[config.mk]
export PLATFORM = asap7
export DESIGN_NAME = mmss_timer
export DESIGN_NICKNAME = d
export VERILOG_FILES = /design/src/rtl/mmss_timer.sv
export SDC_FILE = /design/constraint.sdc
export NUM_CORES = 1
export LEC_CHECK = 0
export ABC_AREA = 1
export BUFFER_PORTS_ARGS = -buffer_cell BUFx2_ASAP7_75t_R
export CORE_MARGIN = 1
export CORE_UTILIZATION = 46
export CORNER = TC
export CTS_CLUSTER_DIAMETER = 40
export CTS_CLUSTER_SIZE = 16
export DETAILED_ROUTE_END_ITERATION = 6
export HOLD_SLACK_MARGIN = 5.0
export PLACE_DENSITY = 0.66
export REMOVE_ABC_BUFFERS = 1
export SYNTH_ARGS = -nofsm -noshare
export SYNTH_HDL_FRONTEND = slang
export SYNTH_SLANG_ARGS = --single-unit
[constraint.sdc]
# times in ps, capacitances in fF
create_clock -name mclk -period 460 [get_ports mclk]
set_input_delay 23 -clock mclk [delete_from_list [all_inputs] [get_ports mclk]]
set_output_delay 23 -clock mclk [all_outputs]
set_load 10 [all_outputs]
[src/rtl/mmss_timer.sv]
// mmss_timer -- prescaled minutes:seconds up/down timer.
//
// A PRE_W-bit prescaler divides mclk down to a once-per-second tick. Each tick
// moves the MM:SS time register up or down. Counting up wraps from
// MIN_MAX:59 to 00:00. Counting down stops at 00:00, raises a done strobe, and
// then freezes until a nonzero load arrives or mode returns to up.
//
// Ports:
//   mclk      in   system clock, rising edge
//   rst       in   asynchronous active-high reset
//   enable    in   count gate; the prescaler advances only while high
//   mode      in   0 = count up, 1 = count down
//   clear     in   synchronous zero of time and prescaler
//   load      in   synchronous saturating load of load_min/load_sec
//   load_min  in   [6:0] minutes value for load
//   load_sec  in   [5:0] seconds value for load
//   sec       out  one-cycle strobe per elapsed second
//   done      out  one-cycle strobe when a down-count reaches 00:00
//   expired   out  level: mode==1 and time==00:00
//   r_min     out  [6:0] current minutes
//   r_sec     out  [5:0] current seconds
module mmss_timer #(
  parameter int unsigned CLK_HZ  = 32000000,
  parameter int unsigned PRE_W   = 25,
  parameter int unsigned MIN_MAX = 99
) (
  input  logic       mclk,
  input  logic       rst,
  input  logic       enable,
  input  logic       mode,
  input  logic       clear,
  input  logic       load,
  input  logic [6:0] load_min,
  input  logic [5:0] load_sec,
  output logic       sec,
  output logic       done,
  output logic       expired,
  output logic [6:0] r_min,
  output logic [5:0] r_sec
);

  localparam logic [PRE_W-1:0] PRE_LAST = PRE_W'(CLK_HZ - 1);
  localparam logic [PRE_W-1:0] PRE_ZERO = {PRE_W{1'b0}};
  localparam logic [PRE_W-1:0] PRE_ONE  = {{(PRE_W-1){1'b0}}, 1'b1};
  localparam logic [6:0]       MIN_LAST = 7'(MIN_MAX);
  localparam logic [5:0]       SEC_LAST = 6'd59;

  logic [PRE_W-1:0] pre_q, pre_d;
  logic [6:0]       min_q, min_d;
  logic [5:0]       tsec_q, tsec_d;
  logic             sec_q, sec_d;
  logic             done_q, done_d;
  logic             expired_s;
  logic             advance_s;
  logic             tick_s;

  // Expiry is a level on the registered time, so it follows mode directly
  // (including while rst is held).
  assign expired_s = mode & (min_q == 7'd0) & (tsec_q == 6'd0);
  assign advance_s = enable & ~expired_s;
  assign tick_s    = advance_s & (pre_q == PRE_LAST);

  // Next-state logic: clear beats load beats tick; strobes default low so a
  // tick coinciding with clear or load is discarded.
  always_comb begin
    pre_d  = pre_q;
    min_d  = min_q;
    tsec_d = tsec_q;
    sec_d  = 1'b0;
    done_d = 1'b0;
    if (clear) begin
      pre_d  = PRE_ZERO;
      min_d  = 7'd0;
      tsec_d = 6'd0;
    end else if (load) begin
      pre_d  = PRE_ZERO;
      min_d  = (load_min > MIN_LAST) ? MIN_LAST : load_min;
      tsec_d = (load_sec > SEC_LAST) ? SEC_LAST : load_sec;
    end else if (tick_s) begin
      pre_d = PRE_ZERO;
      sec_d = 1'b1;
      if (mode) begin
        // Ticks never happen at 00:00 in down mode, so the borrow from
        // minutes is always safe.
        if (tsec_q == 6'd0) begin
          tsec_d = SEC_LAST;
          min_d  = min_q - 7'd1;
        end else begin
          tsec_d = tsec_q - 6'd1;
        end
        done_d = (min_q == 7'd0) && (tsec_q == 6'd1);
      end else begin
        if (tsec_q >= SEC_LAST) begin
          tsec_d = 6'd0;
          if (min_q >= MIN_LAST) begin
            min_d = 7'd0;
          end else begin
            min_d = min_q + 7'd1;
          end
        end else begin
          tsec_d = tsec_q + 6'd1;
        end
      end
    end else if (advance_s) begin
      pre_d = pre_q + PRE_ONE;
    end else begin
      pre_d = pre_q;
    end
  end

  // State and strobe registers.
  always_ff @(posedge mclk or posedge rst) begin
    if (rst) begin
      pre_q  <= PRE_ZERO;
      min_q  <= 7'd0;
      tsec_q <= 6'd0;
      sec_q  <= 1'b0;
      done_q <= 1'b0;
    end else begin
      pre_q  <= pre_d;
      min_q  <= min_d;
      tsec_q <= tsec_d;
      sec_q  <= sec_d;
      done_q <= done_d;
    end
  end

  assign sec     = sec_q;
  assign done    = done_q;
  assign expired = expired_s;
  assign r_min   = min_q;
  assign r_sec   = tsec_q;

endmodule

## Yosys cells after proc, flatten, opt, wreduce, memory -nomap -nowiden

Index checks and enable logic that the tools add are counted.

- Output and inout port bits: 16
- Bits in latches: 0
- Bits in read-only memories: 0
- Input bits: 19
- Memories: 0
- Logic and storage cells: 55
- Bits in writable memories: 0
- Register bits: 40

- Reductions and logical operators: 7
- $lt $le $gt $ge: 4
- Eq/ne operators: 3
- $add $sub $neg: 5
- Shift-type cells: 0
- Muxes and demuxes: 26
- Divide/modulo/power cells: 0
- Bitwise operators: 5
- Multipliers: 0

Operators by type and width:

| cell | count |
|---|---|
| 25-bit 2-to-1 mux | 4 |
| 7-bit 2-to-1 mux | 8 |
| 6-bit 2-to-1 mux | 7 |
| 25-bit by 1-bit adder with 25-bit output (second input constant) | 1 |
| 25-bit == test (second input constant) | 1 |
| 4-bit nonzero test | 2 |
| 7-bit by 1-bit adder with 7-bit output (second input constant) | 1 |
| 7-bit greater-or-equal comparator (second input constant) | 1 |
| 7-bit > comparator (second input constant) | 1 |
| 7-bit logical NOT | 1 |
| 1-bit 2-to-1 mux | 7 |
| 7-bit by 1-bit subtractor with 7-bit output (second input constant) | 1 |
| 6-bit by 1-bit adder with 6-bit output (second input constant) | 1 |
| 6-bit by 1-bit == test with 1-bit output (second input constant) | 1 |
| 6-bit greater-or-equal comparator (second input constant) | 1 |
| 6-bit > comparator (second input constant) | 1 |
| 6-bit logical NOT | 1 |
| 6-bit by 1-bit subtractor with 6-bit output (second input constant) | 1 |
| 1-bit bitwise AND | 4 |
| 4-bit by 1-bit inequality test with 1-bit output (second input constant) | 1 |
| 3-bit AND reduction | 1 |
| 3-bit nonzero test | 1 |
| 1-bit logical AND | 1 |
| 1-bit NOT | 1 |

## Depth between registers and ports, before layout

Gate-level depths: netlist of run 1.

- Depth after elaboration: 9
- Depth in mapped cells: 11
- Mapped depth without buffers: 10

## Least setup slack after synthesis of run 1

No wires, ideal clock.

- Path type: reg2reg
- From: register pre_q[0]
- To: register pre_q[17]
- Data arrival time: 306.7 ps
- Setup slack: 127.0 ps
- Stages on the path, launching flop included: 11
- Cell sequence: DFFASRHQNx1 -> NOR2x1 -> NAND2x1 -> NOR2x1 -> AND2x2 -> NAND2x1 -> OAI21x1 -> INVx5 -> BUFx12f -> OAI21x1 -> AOI21x1

- Word-level cells in the longest chain between the ends: 5
- Elaborated cells between the ends (all ways): 8
- Those cells by class: add/sub (1); eq/ne (1); mux (4); bitwise (1); reduce/logical (1)

Ends and longest elaborated chain:

| element | line | RTL |
|---|---|---|
| start, declared | 48 | `logic [PRE_W-1:0] pre_q, pre_d;` |
| start signal, assigned | 120 | `pre_q <= pre_d;` |
| 25-bit by 1-bit adder with 25-bit output / 25-bit == test (equally long branches) | 105, 61 |  |
| 25-bit 2-to-1 mux / 1-bit bitwise AND (equally long branches) | 104, 61 |  |
| 25-bit 2-to-1 mux | 79 | `end else if (tick_s) begin` |
| 25-bit 2-to-1 mux | 75 | `end else if (load) begin` |
| 25-bit 2-to-1 mux | 71 | `if (clear) begin` |

Several ways; a longest one is shown, not always the timed one. The select of a mux whose other input is x is not followed.
A chain may end at the register's enable or synchronous reset.

## Worst setup path after layout of run 1

- From: register min_q[3] (netlist: r_min[3])
- To: register pre_q[3]

- Word-level cells in the longest chain between the ends: 9
- Elaborated cells between the ends (all ways): 10
- Those cells by class: mux (3); bitwise (5); reduce/logical (2)

Ends and longest elaborated chain:

| element | line | RTL |
|---|---|---|
| start, declared | 49 | `logic [6:0] min_q, min_d;` |
| start signal, assigned | 121 | `min_q <= min_d;` |
| 7-bit logical NOT * | 59 | `assign expired_s = mode & (min_q == 7'd0) & (tsec_q == 6'd0);` |
| 1-bit bitwise AND * (2 in series) | 59 |  |
| 1-bit NOT * | 60 | `assign advance_s = enable & ~expired_s;` |
| 1-bit bitwise AND * | 60 |  |
| 1-bit bitwise AND | 61 | `assign tick_s = advance_s & (pre_q == PRE_LAST);` |
| 25-bit 2-to-1 mux | 79 |  |
| 25-bit 2-to-1 mux | 75 |  |
| 25-bit 2-to-1 mux | 71 |  |

Mark *: on every way between the ends. The rest lies on a longest branch, timed or not.

==> results of run 1 <==
-- layout make-up --
cell class                 instances  area share
tie                               40     0.03062
clock inverter                     1    0.001276
multi-input combinational        298      0.5433
inverter                          63     0.05027
clock buffer                       7     0.01123
tap                               76     0.03879
sequential                        40      0.2654
timing repair buffer              46     0.05920
-- power by group through the flow --
stage	Sequential, mW	Clock, mW	Combinational (mW)
6_report	0.0808	0.0578	0.104
3_3_place_gp	0.0829	0	0.103
3_5_place_dp	0.0831	0	0.103
5_1_grt	0.0814	0.0613	0.110
4_1_cts	0.0809	0.0584	0.105
2_1_floorplan	0.0822	0	0.0869
-- worst max-delay path: cells and delay by family, from the launching register on --
| kind | cells | cell delay, ps |
|---|---|---|
| buf+inv | 1 | 55 |
| flops | 1 | 90 |
| simple gates | 5 | 132 |
| compound gates | 2 | 117 |
-- routing by layer --
layer | routed length [um] | up-vias | GRT usage
M7 | 0 | - | 0
M6 | 0 | 0 | 0
M5 | 26 | 0 | 0.01633
M4 | 58 | 32 | 0.01474
M3 | 488 | 149 | 0.1667
M2 | 382 | 2005 | 0.1850
M1 | - | 1442 | -
-- worst max-delay path by stage --
stage	from	endpoint	slack, ps	cells after the start
2_1_floorplan	r_sec[3]	pre_q[5]	76	8
3_3_place_gp	r_min[3]	pre_q[5]	73	8
3_5_place_dp	r_sec[3]	pre_q[5]	64	8
4_1_cts	r_min[3]	pre_q[3]	59	8
5_1_grt	r_min[3]	pre_q[3]	40	8
6_report	r_min[3]	pre_q[3]	55	8
-- kinds of logic (layout without fill, tap and decap cells) --
group                  Yosys count  in the layout  synth area share
other                            1             40         0.0008723
AO/OA/AOI/OAI                  100            100            0.2201
buffers and inverters           72            117           0.07764
flip-flops                      40             40            0.3024
AND/OR/NAND/NOR                189            189            0.3702
XOR/XNOR                         9              9           0.02879
-- through the flow --
step | utilization | instance area (um^2) | instances
3_5_place_dp | 0.5236 | 55.70 | 553
3_3_place_gp | 0.5236 | 55.70 | 553
6_report | 0.5371 | 57.14 | 571
5_1_grt | 0.5371 | 57.14 | 571
2_1_floorplan | - | 50.83 | 441
4_1_cts | 0.5371 | 57.14 | 571
-- sequential cells by signal, summed over array words and instances, names as in the netlist --
| name | cells |
|---|---|
| sec | 1 |
| r_sec | 6 |
| pre_q | 25 |
| done | 1 |
| r_min | 7 |
-- repair_timing --
action / in CTS / in global routing
endpoints found under the hold margin: 16 / 0
hold buffers: 10 / 0
setup endpoints to repair: 0 / 0
-- cells in the mapped netlist (9+ instances only) --
cell type and instances:
DFFASRHQNx1 40, AND3x1 14, INVx1 58, AO21x1 24, NAND2x1 50, XOR2x2 9, NOR2x1 57, NAND3x1 10
NAND2x2 10, AOI21x1 20, OR3x1 13, OAI21x1 47, AND2x2 18
==> impl_results.md, run 1 <==
* Port Buffers at 34
* Min-Delay Endpoint: r_sec[2]
* Vias at 3628
* Slew HR at 0.5484
* Antenna cell count at 0
* Cts bufs inserted at 5
* Final Wtd Congestion at 0.5306
* Multi-input gate area at 31.04 um^2
* Synth area leader: DFFASRHQNx1
* WS Path Type: reg -> reg
* Final WL at 956 um
* Type of origin of the critical path: flop
* Share of cells above drive strength 1 at 0.2182
* CTS tree: built
* Setup tns final at 0 ps
* Vias per cell at 6.354
* Final hold slack at 11.43 ps
* Crit share post-route at 0.8815
* Setup violators final at 0
* First-pass GRT wire length at 1585 um
* Crit path capture type: flop
* WL/cell at 1.674 um
* Placeable Area at 106.4 um^2
* Worst path arrival time at 457 ps
* Seq. cell area at 15.16 um^2
* Largest cells by area after synthesis: DFFASRHQNx1 (30%), OAI21x1 (11%), NOR2x1 (9.9%)
* CTS clk-pin slew, worst paths at 38 ps
* Worst EP required at 512 ps
* Yosys warns at 1
* Vias in the first global route at 3437
* Area growth from synthesis to layout at 13.96%
* Post-place setup slack at 63.59 ps
* Largest net degree at the start of global routing at 41
* Launch point of the worst reg-to-reg path: r_min[3]
* Total power at 0.2430 mW
* Final ANT Viol Nets at 0
* First-pass DRT Iterations at 2
* Clock root buffer master: BUFx2
* Min-delay src: clear
* Achievable Freq at 2.466 GHz
* R2R Path End: pre_q[3]
* I/O pin total at 35
* Clk_skew at 5.905 ps
* Status: completed
* Setup ws final at 54.52 ps
* Clk sinks at 40
* Seq cells post-synth at 40
* Post-synth top flop: DFFASRHQNx1
* Actual slew at the worst max-slew pin at 144.5 ps
* Row cnt at 38
* Sequential Power Share at 0.333
* Synthesized area at 50.14 um^2
* Slowest stage delay, CP at 90 ps
* Worst hold path type: in -> reg
* Power per cell area at 4253 nW/um^2
* Skew-Pair Late Insertion Delay at 55 ps
* RSZ-0062 raised after global routing: no
* Final min period at 405.5 ps
* Most common cell after layout, fill and taps aside: INVx1
* Maximum buffer depth of the clock tree at 2
* # DRC at 0
* Die area at 154.8 um^2
* Reg-to-reg setup timing slack at 55 ps
* Hold Vio Cnt, Final at 0
* Die width at 12.44 um
* Reg2Reg Depth at 8
* Top-area cell type share of the netlist area at 0.3024
* Mean Syn Cell Area at 0.1220 um^2
* Slew Viols, Final at 0
* Sw Ratio at 0.4676
* Cell variety after synth at 31
* Synth Instances at 411
* Die height at 12.44 um
* Dpl hpwl at 755.2 um
* Combinational Power Share at 0.429
* CTS H-tree lvls at 2
* P_int at 0.1294 mW
* Most frequent cells in the layout: INVx1 (58), NOR2x1 (57), NAND2x1 (50), BUFx2 (50), OAI21x1 (47)
* DRT iter0 DRCs at 32
* Gr usage total at 0.07894
* Max cap viols at 0
* Setup bufs post-CTS at 0
* # fillers at 601
* Clock share of power at 0.238
* Crit Path Max Fanout at 19
* Critical path cell sequence: NAND2x2, NOR2x1, NAND3x2, OAI21x1, OAI21x1, INVx5, AND2x2, AND2x2
* VDD IR max at 0.001949 V
* Async set-reset flop share out of synthesis at 1.000
* Hold Crit Depth at 4
* CP max-delay cell: DFFASRHQNx1
* Sequential share of the synthesized area at 0.3024
* GR Overflow Total at 0
* Initial Util at 0.4714
* Psw at 0.1136 mW
* Gates resized, CTS repair at 0
* # nets final at 513
* Leakage at 37.84 nW
No activity file was read; power rests on OpenSTA's default activity.
==> run 2, diff against run 1 <==
ABC_AREA = default   (was 1)
PLACE_DENSITY = 0.67   (was 0.66)
==> run 2 against run 1 <==
Compared with the run above: via count shrank 13%; core utilization increased by 0.74 points; clock-buffer cell count is the same; area after synthesis decreased by 17%; critical path depth decreased by 2; largest cell class unchanged; combinational power is 6% lower; setup slack better by 26 ps; sequential power decreased by 3.5%; wire length shrank 17%; total power fell by 4.4%; critical path type unchanged; clock power shrank 3%.
==> impl_results.md, run 2 <==
* Status: completed
* Crit share post-route at 0.8242
* Final ANT Viol Nets at 0
* Clock root buffer master: BUFx2
* Adder-cell share of the synthesized area at 0
* Reg-to-reg setup timing slack at 81 ps
* Count leader, synth: DFFASRHQNx1
* Share of cells above drive strength 1 at 0.3140
* Initial Util at 0.4813
* Cell variety after synth at 35
* Setup tns final at 0 ps
* Synthesized area at 41.76 um^2
* Sequential share of the synthesized area at 0.3631
* Yosys warns at 1
* VDD IR max at 0.001157 V
* Actual slew at the worst max-slew pin at 126.8 ps
* Grt M3 use at 0.1481
* GR Overflow Total at 0
* Gr usage total at 0.07343
* Worst Setup SP: r_sec[1]
* RSZ-0062 raised after global routing: no
* I/O pin total at 35
* Area growth from synthesis to layout at 13.13%
* Largest cells by area after synthesis: DFFASRHQNx1 (36%), AND3x1 (5.4%), OAI21x1 (5.0%)
* Die width at 11.53 um
* Vias at 3139
* Max FFs per register at 25
* Maximum buffer depth of the clock tree at 2
* Post-synthesis simple-gate area fraction at 0.2947
* Worst EP required at 497 ps
* Largest Register: pre_q
* CTS tree: built
* Launch point of the worst reg-to-reg path: r_sec[1]
* Clk_skew at 6.155 ps
* Final Wtd Congestion at 0.5684
* Worst path arrival time at 416 ps
* Clk sinks at 40
* Cells after DPL at 436
* Final WL at 797 um
* Leakage at 31.63 nW
* CTS H-tree lvls at 2
* Placeable Area at 86.75 um^2
* Most common cell after layout, fill and taps aside: BUFx2
* Dpl hpwl at 592.3 um
* Most frequent cells in the layout: BUFx2 (43), DFFASRHQNx1 (40), TIEHIx1 (40)
* Skew-Pair Late Insertion Delay at 54 ps
* Reg2Reg Depth at 6
* Top delay family on crit path: simple AND/OR/NAND/NOR gates
* First-pass GRT wire length at 1300 um
* Final instance count without filler cells at 447
* Seq. cell area at 15.16 um^2
* Slowest stage delay, CP at 91 ps
* Max cap viols at 0
* Mean Syn Cell Area at 0.1338 um^2
* Worst path bufs/invs at 0
* Synth Instances at 312
* Setup violators final at 0
* Post-synth top flop: DFFASRHQNx1
* Critical path cell sequence: AND4x2, AND5x2, OA21x2, OR4x1, OR3x1, AND3x1
* GRT busiest layer: M2
* WL/cell at 1.783 um
* Row cnt at 34
* CP Depth at 6
* CTS clk-pin slew, worst paths at 38 ps
* Seq cells post-synth at 40
* CP max-delay cell: DFFASRHQNx1
* M2 usage at 0.1683
* Crit path capture type: flop
* # DRC at 0
* Vias per cell at 7.022
* Power per cell area at 4916 nW/um^2
* WS Path Type: reg -> reg
* Async set-reset flop share out of synthesis at 1.000
* Multi-input gate area at 23.36 um^2
* Main combinational cell family by area after synthesis: simple AND/OR/NAND/NOR gates
* Synth area leader: DFFASRHQNx1
* Setup bufs post-CTS at 0
* Min-delay src: load_min[1]
* Global Route M4 Usage at 0.02062
* # fillers at 502
* Top-area cell type share of the netlist area at 0.3631
* Slew HR at 0.6039
* Type of origin of the critical path: flop
* DRT iter0 DRCs at 102
* First-pass DRT Iterations at 2
* Slew Viols, Final at 0
* Crit Path Max Fanout at 11
* Xor-xnor portion of the synthesized cell area at 0.05377
* Antenna cell count at 0
* # nets final at 397
* Hold Vio Cnt, Final at 0
* Largest net degree at the start of global routing at 41
* Die area at 132.9 um^2
* R2R Path End: pre_q[18]
* Post-synth top cells: DFFASRHQNx1 (40), AND3x1 (26), INVx1 (24)
* Achievable Freq at 2.637 GHz
* Compound-gate portion of the synthesized area at 0.2109
* Final min period at 379.2 ps
* Setup crit end: pre_q[18]
* Port Buffers at 34
* Vias in the first global route at 2865
* Die height at 11.53 um
* Worst hold path type: in -> reg
* Cts bufs inserted at 5
-- run 2: cell count changes after synthesis, sizes merged, moves of 10 or more --
cell,before,now
INV,63,24
OAI21,47,18
NAND2,60,16
NOR2,58,15
NAND3,11,1
OA211,0,12
OA21,5,16
AOI21,20,4
OR4,1,12
AND3,14,26
BUF,9,23
-- run 2: worst min path at each step --
stage                     cells past startpoint        to  slack [ps]
after floorplan                               2      done          42
after detailed placement                      1  pre_q[8]          59
after global placement                        1  pre_q[8]          59
after CTS                                     3  r_min[4]           5
final                                         3  r_min[1]          14
after global routing                          3  r_min[0]           9
-- run 2: cell families after synthesis --
group / Yosys count
simple gates: 129
compound gates: 81
buf+inv: 47
flops: 40
xor+xnor: 14
other cells: 1
-- run 2: report_power, final --
| group | switching, mW | internal, mW |
|---|---|---|
| sequential | 0.00848 | 0.0695 |
| combinational | 0.0571 | 0.0410 |
| clock | 0.0329 | 0.0232 |
| total | 0.0985 | 0.134 |
-- run 2: routing by layer --
metal	vias to the layer above	routed length [um]	part of all wire
M1	1204	-	-
M5	0	20	0.025
M4	19	77	0.097
M3	177	398	0.50
M6	0	0	0
M2	1739	301	0.38
M7	-	0	0
-- run 2: repair_timing --
item / 4_1_cts / 5_1_grt
gates resized for setup: 0 / 0
hold endpoints to repair: 7 / 2
hold buffers: 1 / 2
-- run 2: stage by stage --
step             util  area, um^2  hold slack, ps  setup slack (ps)  power, mW
2_1_floorplan       -       41.32           41.79             69.00     0.1579
3_3_place_gp   0.5338       46.31           58.79             96.01     0.1773
3_5_place_dp   0.5338       46.31           58.63             89.27     0.1777
4_1_cts        0.5429       47.09           5.459             86.04     0.2334
5_1_grt        0.5445       47.24           9.312             70.50     0.2412
6_report       0.5445       47.24           14.31             80.85     0.2322
-- run 2: cell type report --
class	instances	share of cell area
tie	40	0.03704
multi-input combinational	224	0.4944
sequential	40	0.3210
clock inverter	1	0.001543
inverter	24	0.02222
timing repair buffer	43	0.06821
tap	68	0.04198
clock buffer	7	0.01358
-- run 2: tightest hold or removal path, cell delays in order --
cell and delay (ps):
BUFx2 15, OA211x2 30, OA21x2 23
==> run 3, diff against run 2 <==
PLACE_DENSITY = 0.69   (was 0.67)
clock period = 310 ps   (was 460 ps; I/O delays follow)
==> run 3 against run 2 <==
Compared with the run above: the flow now finishes with violations (negative setup slack); largest power group unchanged; final cell count up 15%; sequential power is 38% higher; clock-buffer cell count is 1 higher; critical path type unchanged; flip-flop and latch count did not move; clock power up 85%.
==> impl_results.md, run 3 (synthesis gave the netlist of run 2 again) <==
* WL/cell at 1.733 um
* Violated checks: negative setup slack
* Total power at 0.3814 mW
* Final ANT Viol Nets at 0
* # nets final at 466
* Clk sinks at 40
* Die area at 132.9 um^2
* Maximum buffer depth of the clock tree at 2
* VDD IR max at 0.002113 V
* Vias at 3560
* Crit path capture type: flop
* Util after Layout at 0.6229
* Die width at 11.53 um
* Cts bufs inserted at 5
* Launch point of the worst reg-to-reg path: pre_q[8]
* Share of cells above drive strength 1 at 0.4263
* Largest Register: pre_q
* Type of origin of the critical path: flop
* Slew Viols, Final at 0
* Worst path bufs/invs at 1
* Power per cell area at 7058 nW/um^2
* Setup violators final at 33
* Worst Setup SP: pre_q[8]
* Status: finished with violations
* Setup ws final at -17.34 ps
* First-pass DRT Iterations at 3
* Worst path arrival time at 382 ps
* Antenna cell count at 0
* Worst hold path type: in -> async
* Cells after DPL at 482
* Max cap viols at 0
* Final instance count without filler cells at 516
* CP max-delay cell: OR5x2
* First-pass GRT wire length at 1452 um
* Skew-Pair Late Insertion Delay at 55 ps
* Row cnt at 34
* # fillers at 492
* Clock root buffer master: BUFx2
* Initial Util at 0.4813
* Crit Path Max Fanout at 7
* Achievable Freq at 3.055 GHz
* Most common cell after layout, fill and taps aside: BUFx3
* Largest net degree at the start of global routing at 41
* Final min period at 327.3 ps
* Gr usage total at 0.08119
* Final WL at 894 um
* Vias per cell at 6.899
* CTS H-tree lvls at 2
* Clk_skew at 6.299 ps
* Most frequent cells in the layout: BUFx3 (61), BUFx2 (47), DFFASRHQNx1 (40), TIEHIx1 (40), AND3x1 (25)
* Critical path cell sequence: OR5x1, OR3x1, OR5x2, BUFx3, AND2x4, AO221x1, OA21x2
* Port Buffers at 34
* Top delay family on crit path: simple AND/OR/NAND/NOR gates
* Dpl hpwl at 665.6 um
* I/O pin total at 35
* Final Wtd Congestion at 0.5359
* Vias in the first global route at 3213
* Leakage at 45.02 nW
* Crit share post-route at 1.056
* RSZ-0062 raised after global routing: yes
* Area growth from synthesis to layout at 29.40%
* WS Path Type: reg -> reg
* GR Overflow Total at 0
* Reg2Reg Depth at 7
* # DRC at 0
* Die height at 11.53 um
* R2R Path End: r_sec[2]
* CTS clk-pin slew, worst paths at 36 ps
* Slew HR at 0.5894
* CTS tree: built
* Placeable Area at 86.75 um^2
* Hold Vio Cnt, Final at 0
* Final hold slack at 8.597 ps
* Actual slew at the worst max-slew pin at 131.4 ps
* DRT iter0 DRCs at 71
* Reg-to-reg setup timing slack at -17 ps
* Max FFs per register at 25
* Post-place setup slack at -32.12 ps
* Worst EP required at 364 ps
* Slowest stage delay, CP at 68 ps
==> run 3: report_power, final <==
| group | switching, mW | total, mW | internal [mW] |
|---|---|---|---|
| clock network | 0.0501 | 0.104 | 0.0541 |
| registers | 0.00528 | 0.108 | 0.103 |
| logic | 0.0962 | 0.169 | 0.0726 |
| total | 0.152 | 0.381 | 0.230 |
==> run 3: worst register-to-register path, stage delays in order (launching register included) <==
cell and delay (ps):
DFFASRHQNx1 67, OR5x1 54, OR3x1 35, OR5x2 68, BUFx3 27, AND2x4 24
AO221x1 35, OA21x2 19
==> run 3: worst max path at each step <==
stage | endpoint | cells past startpoint
2_1_floorplan | pre_q[18] | 6
3_3_place_gp | r_min[3] | 6
3_5_place_dp | r_min[1] | 6
4_1_cts | r_sec[4] | 7
5_1_grt | r_min[2] | 6
6_report | r_sec[2] | 7
==> run 3: layout make-up <==
cell class,count,area (um^2),share of cell area
multi-input cells,226,23.72,0.4390
well taps,68,1.983,0.03670
clock buffers,8,0.9477,0.01754
inverters,24,1.050,0.01943
tie cells,40,1.750,0.03238
flip-flops and latches,40,15.16,0.2806
repair buffers,110,9.419,0.1743
==> run 3: what timing repair did <==
item                                    4_1_cts  5_1_grt
hold buffers                                  4        4
hold endpoints to repair                     43        4
pin swaps                                    12       12
cloned                                        2        1
endpoints found under the setup margin       36       29
setup buffers                                13        2
gates resized for setup                       2        5
==> run 3: through the flow <==
stage                     cell area, um^2  TNS, ps
after floorplan                     41.32    -1683
after global placement              50.62   -312.4
after detailed placement            50.62   -444.7
after CTS                           53.25   -223.1
after global routing                54.03   -518.2
final                               54.03   -370.4
==> run 3: metal layers <==
layer,part of all wire,wire [um],track usage,vias up
M4,0.084,75,0.02241,21
M5,0.020,18,0.01762,0
M7,0,0,0,-
M6,0,0,0,0
M1,-,-,-,1345
M3,0.53,476,0.1733,208
M2,0.36,323,0.1802,1986
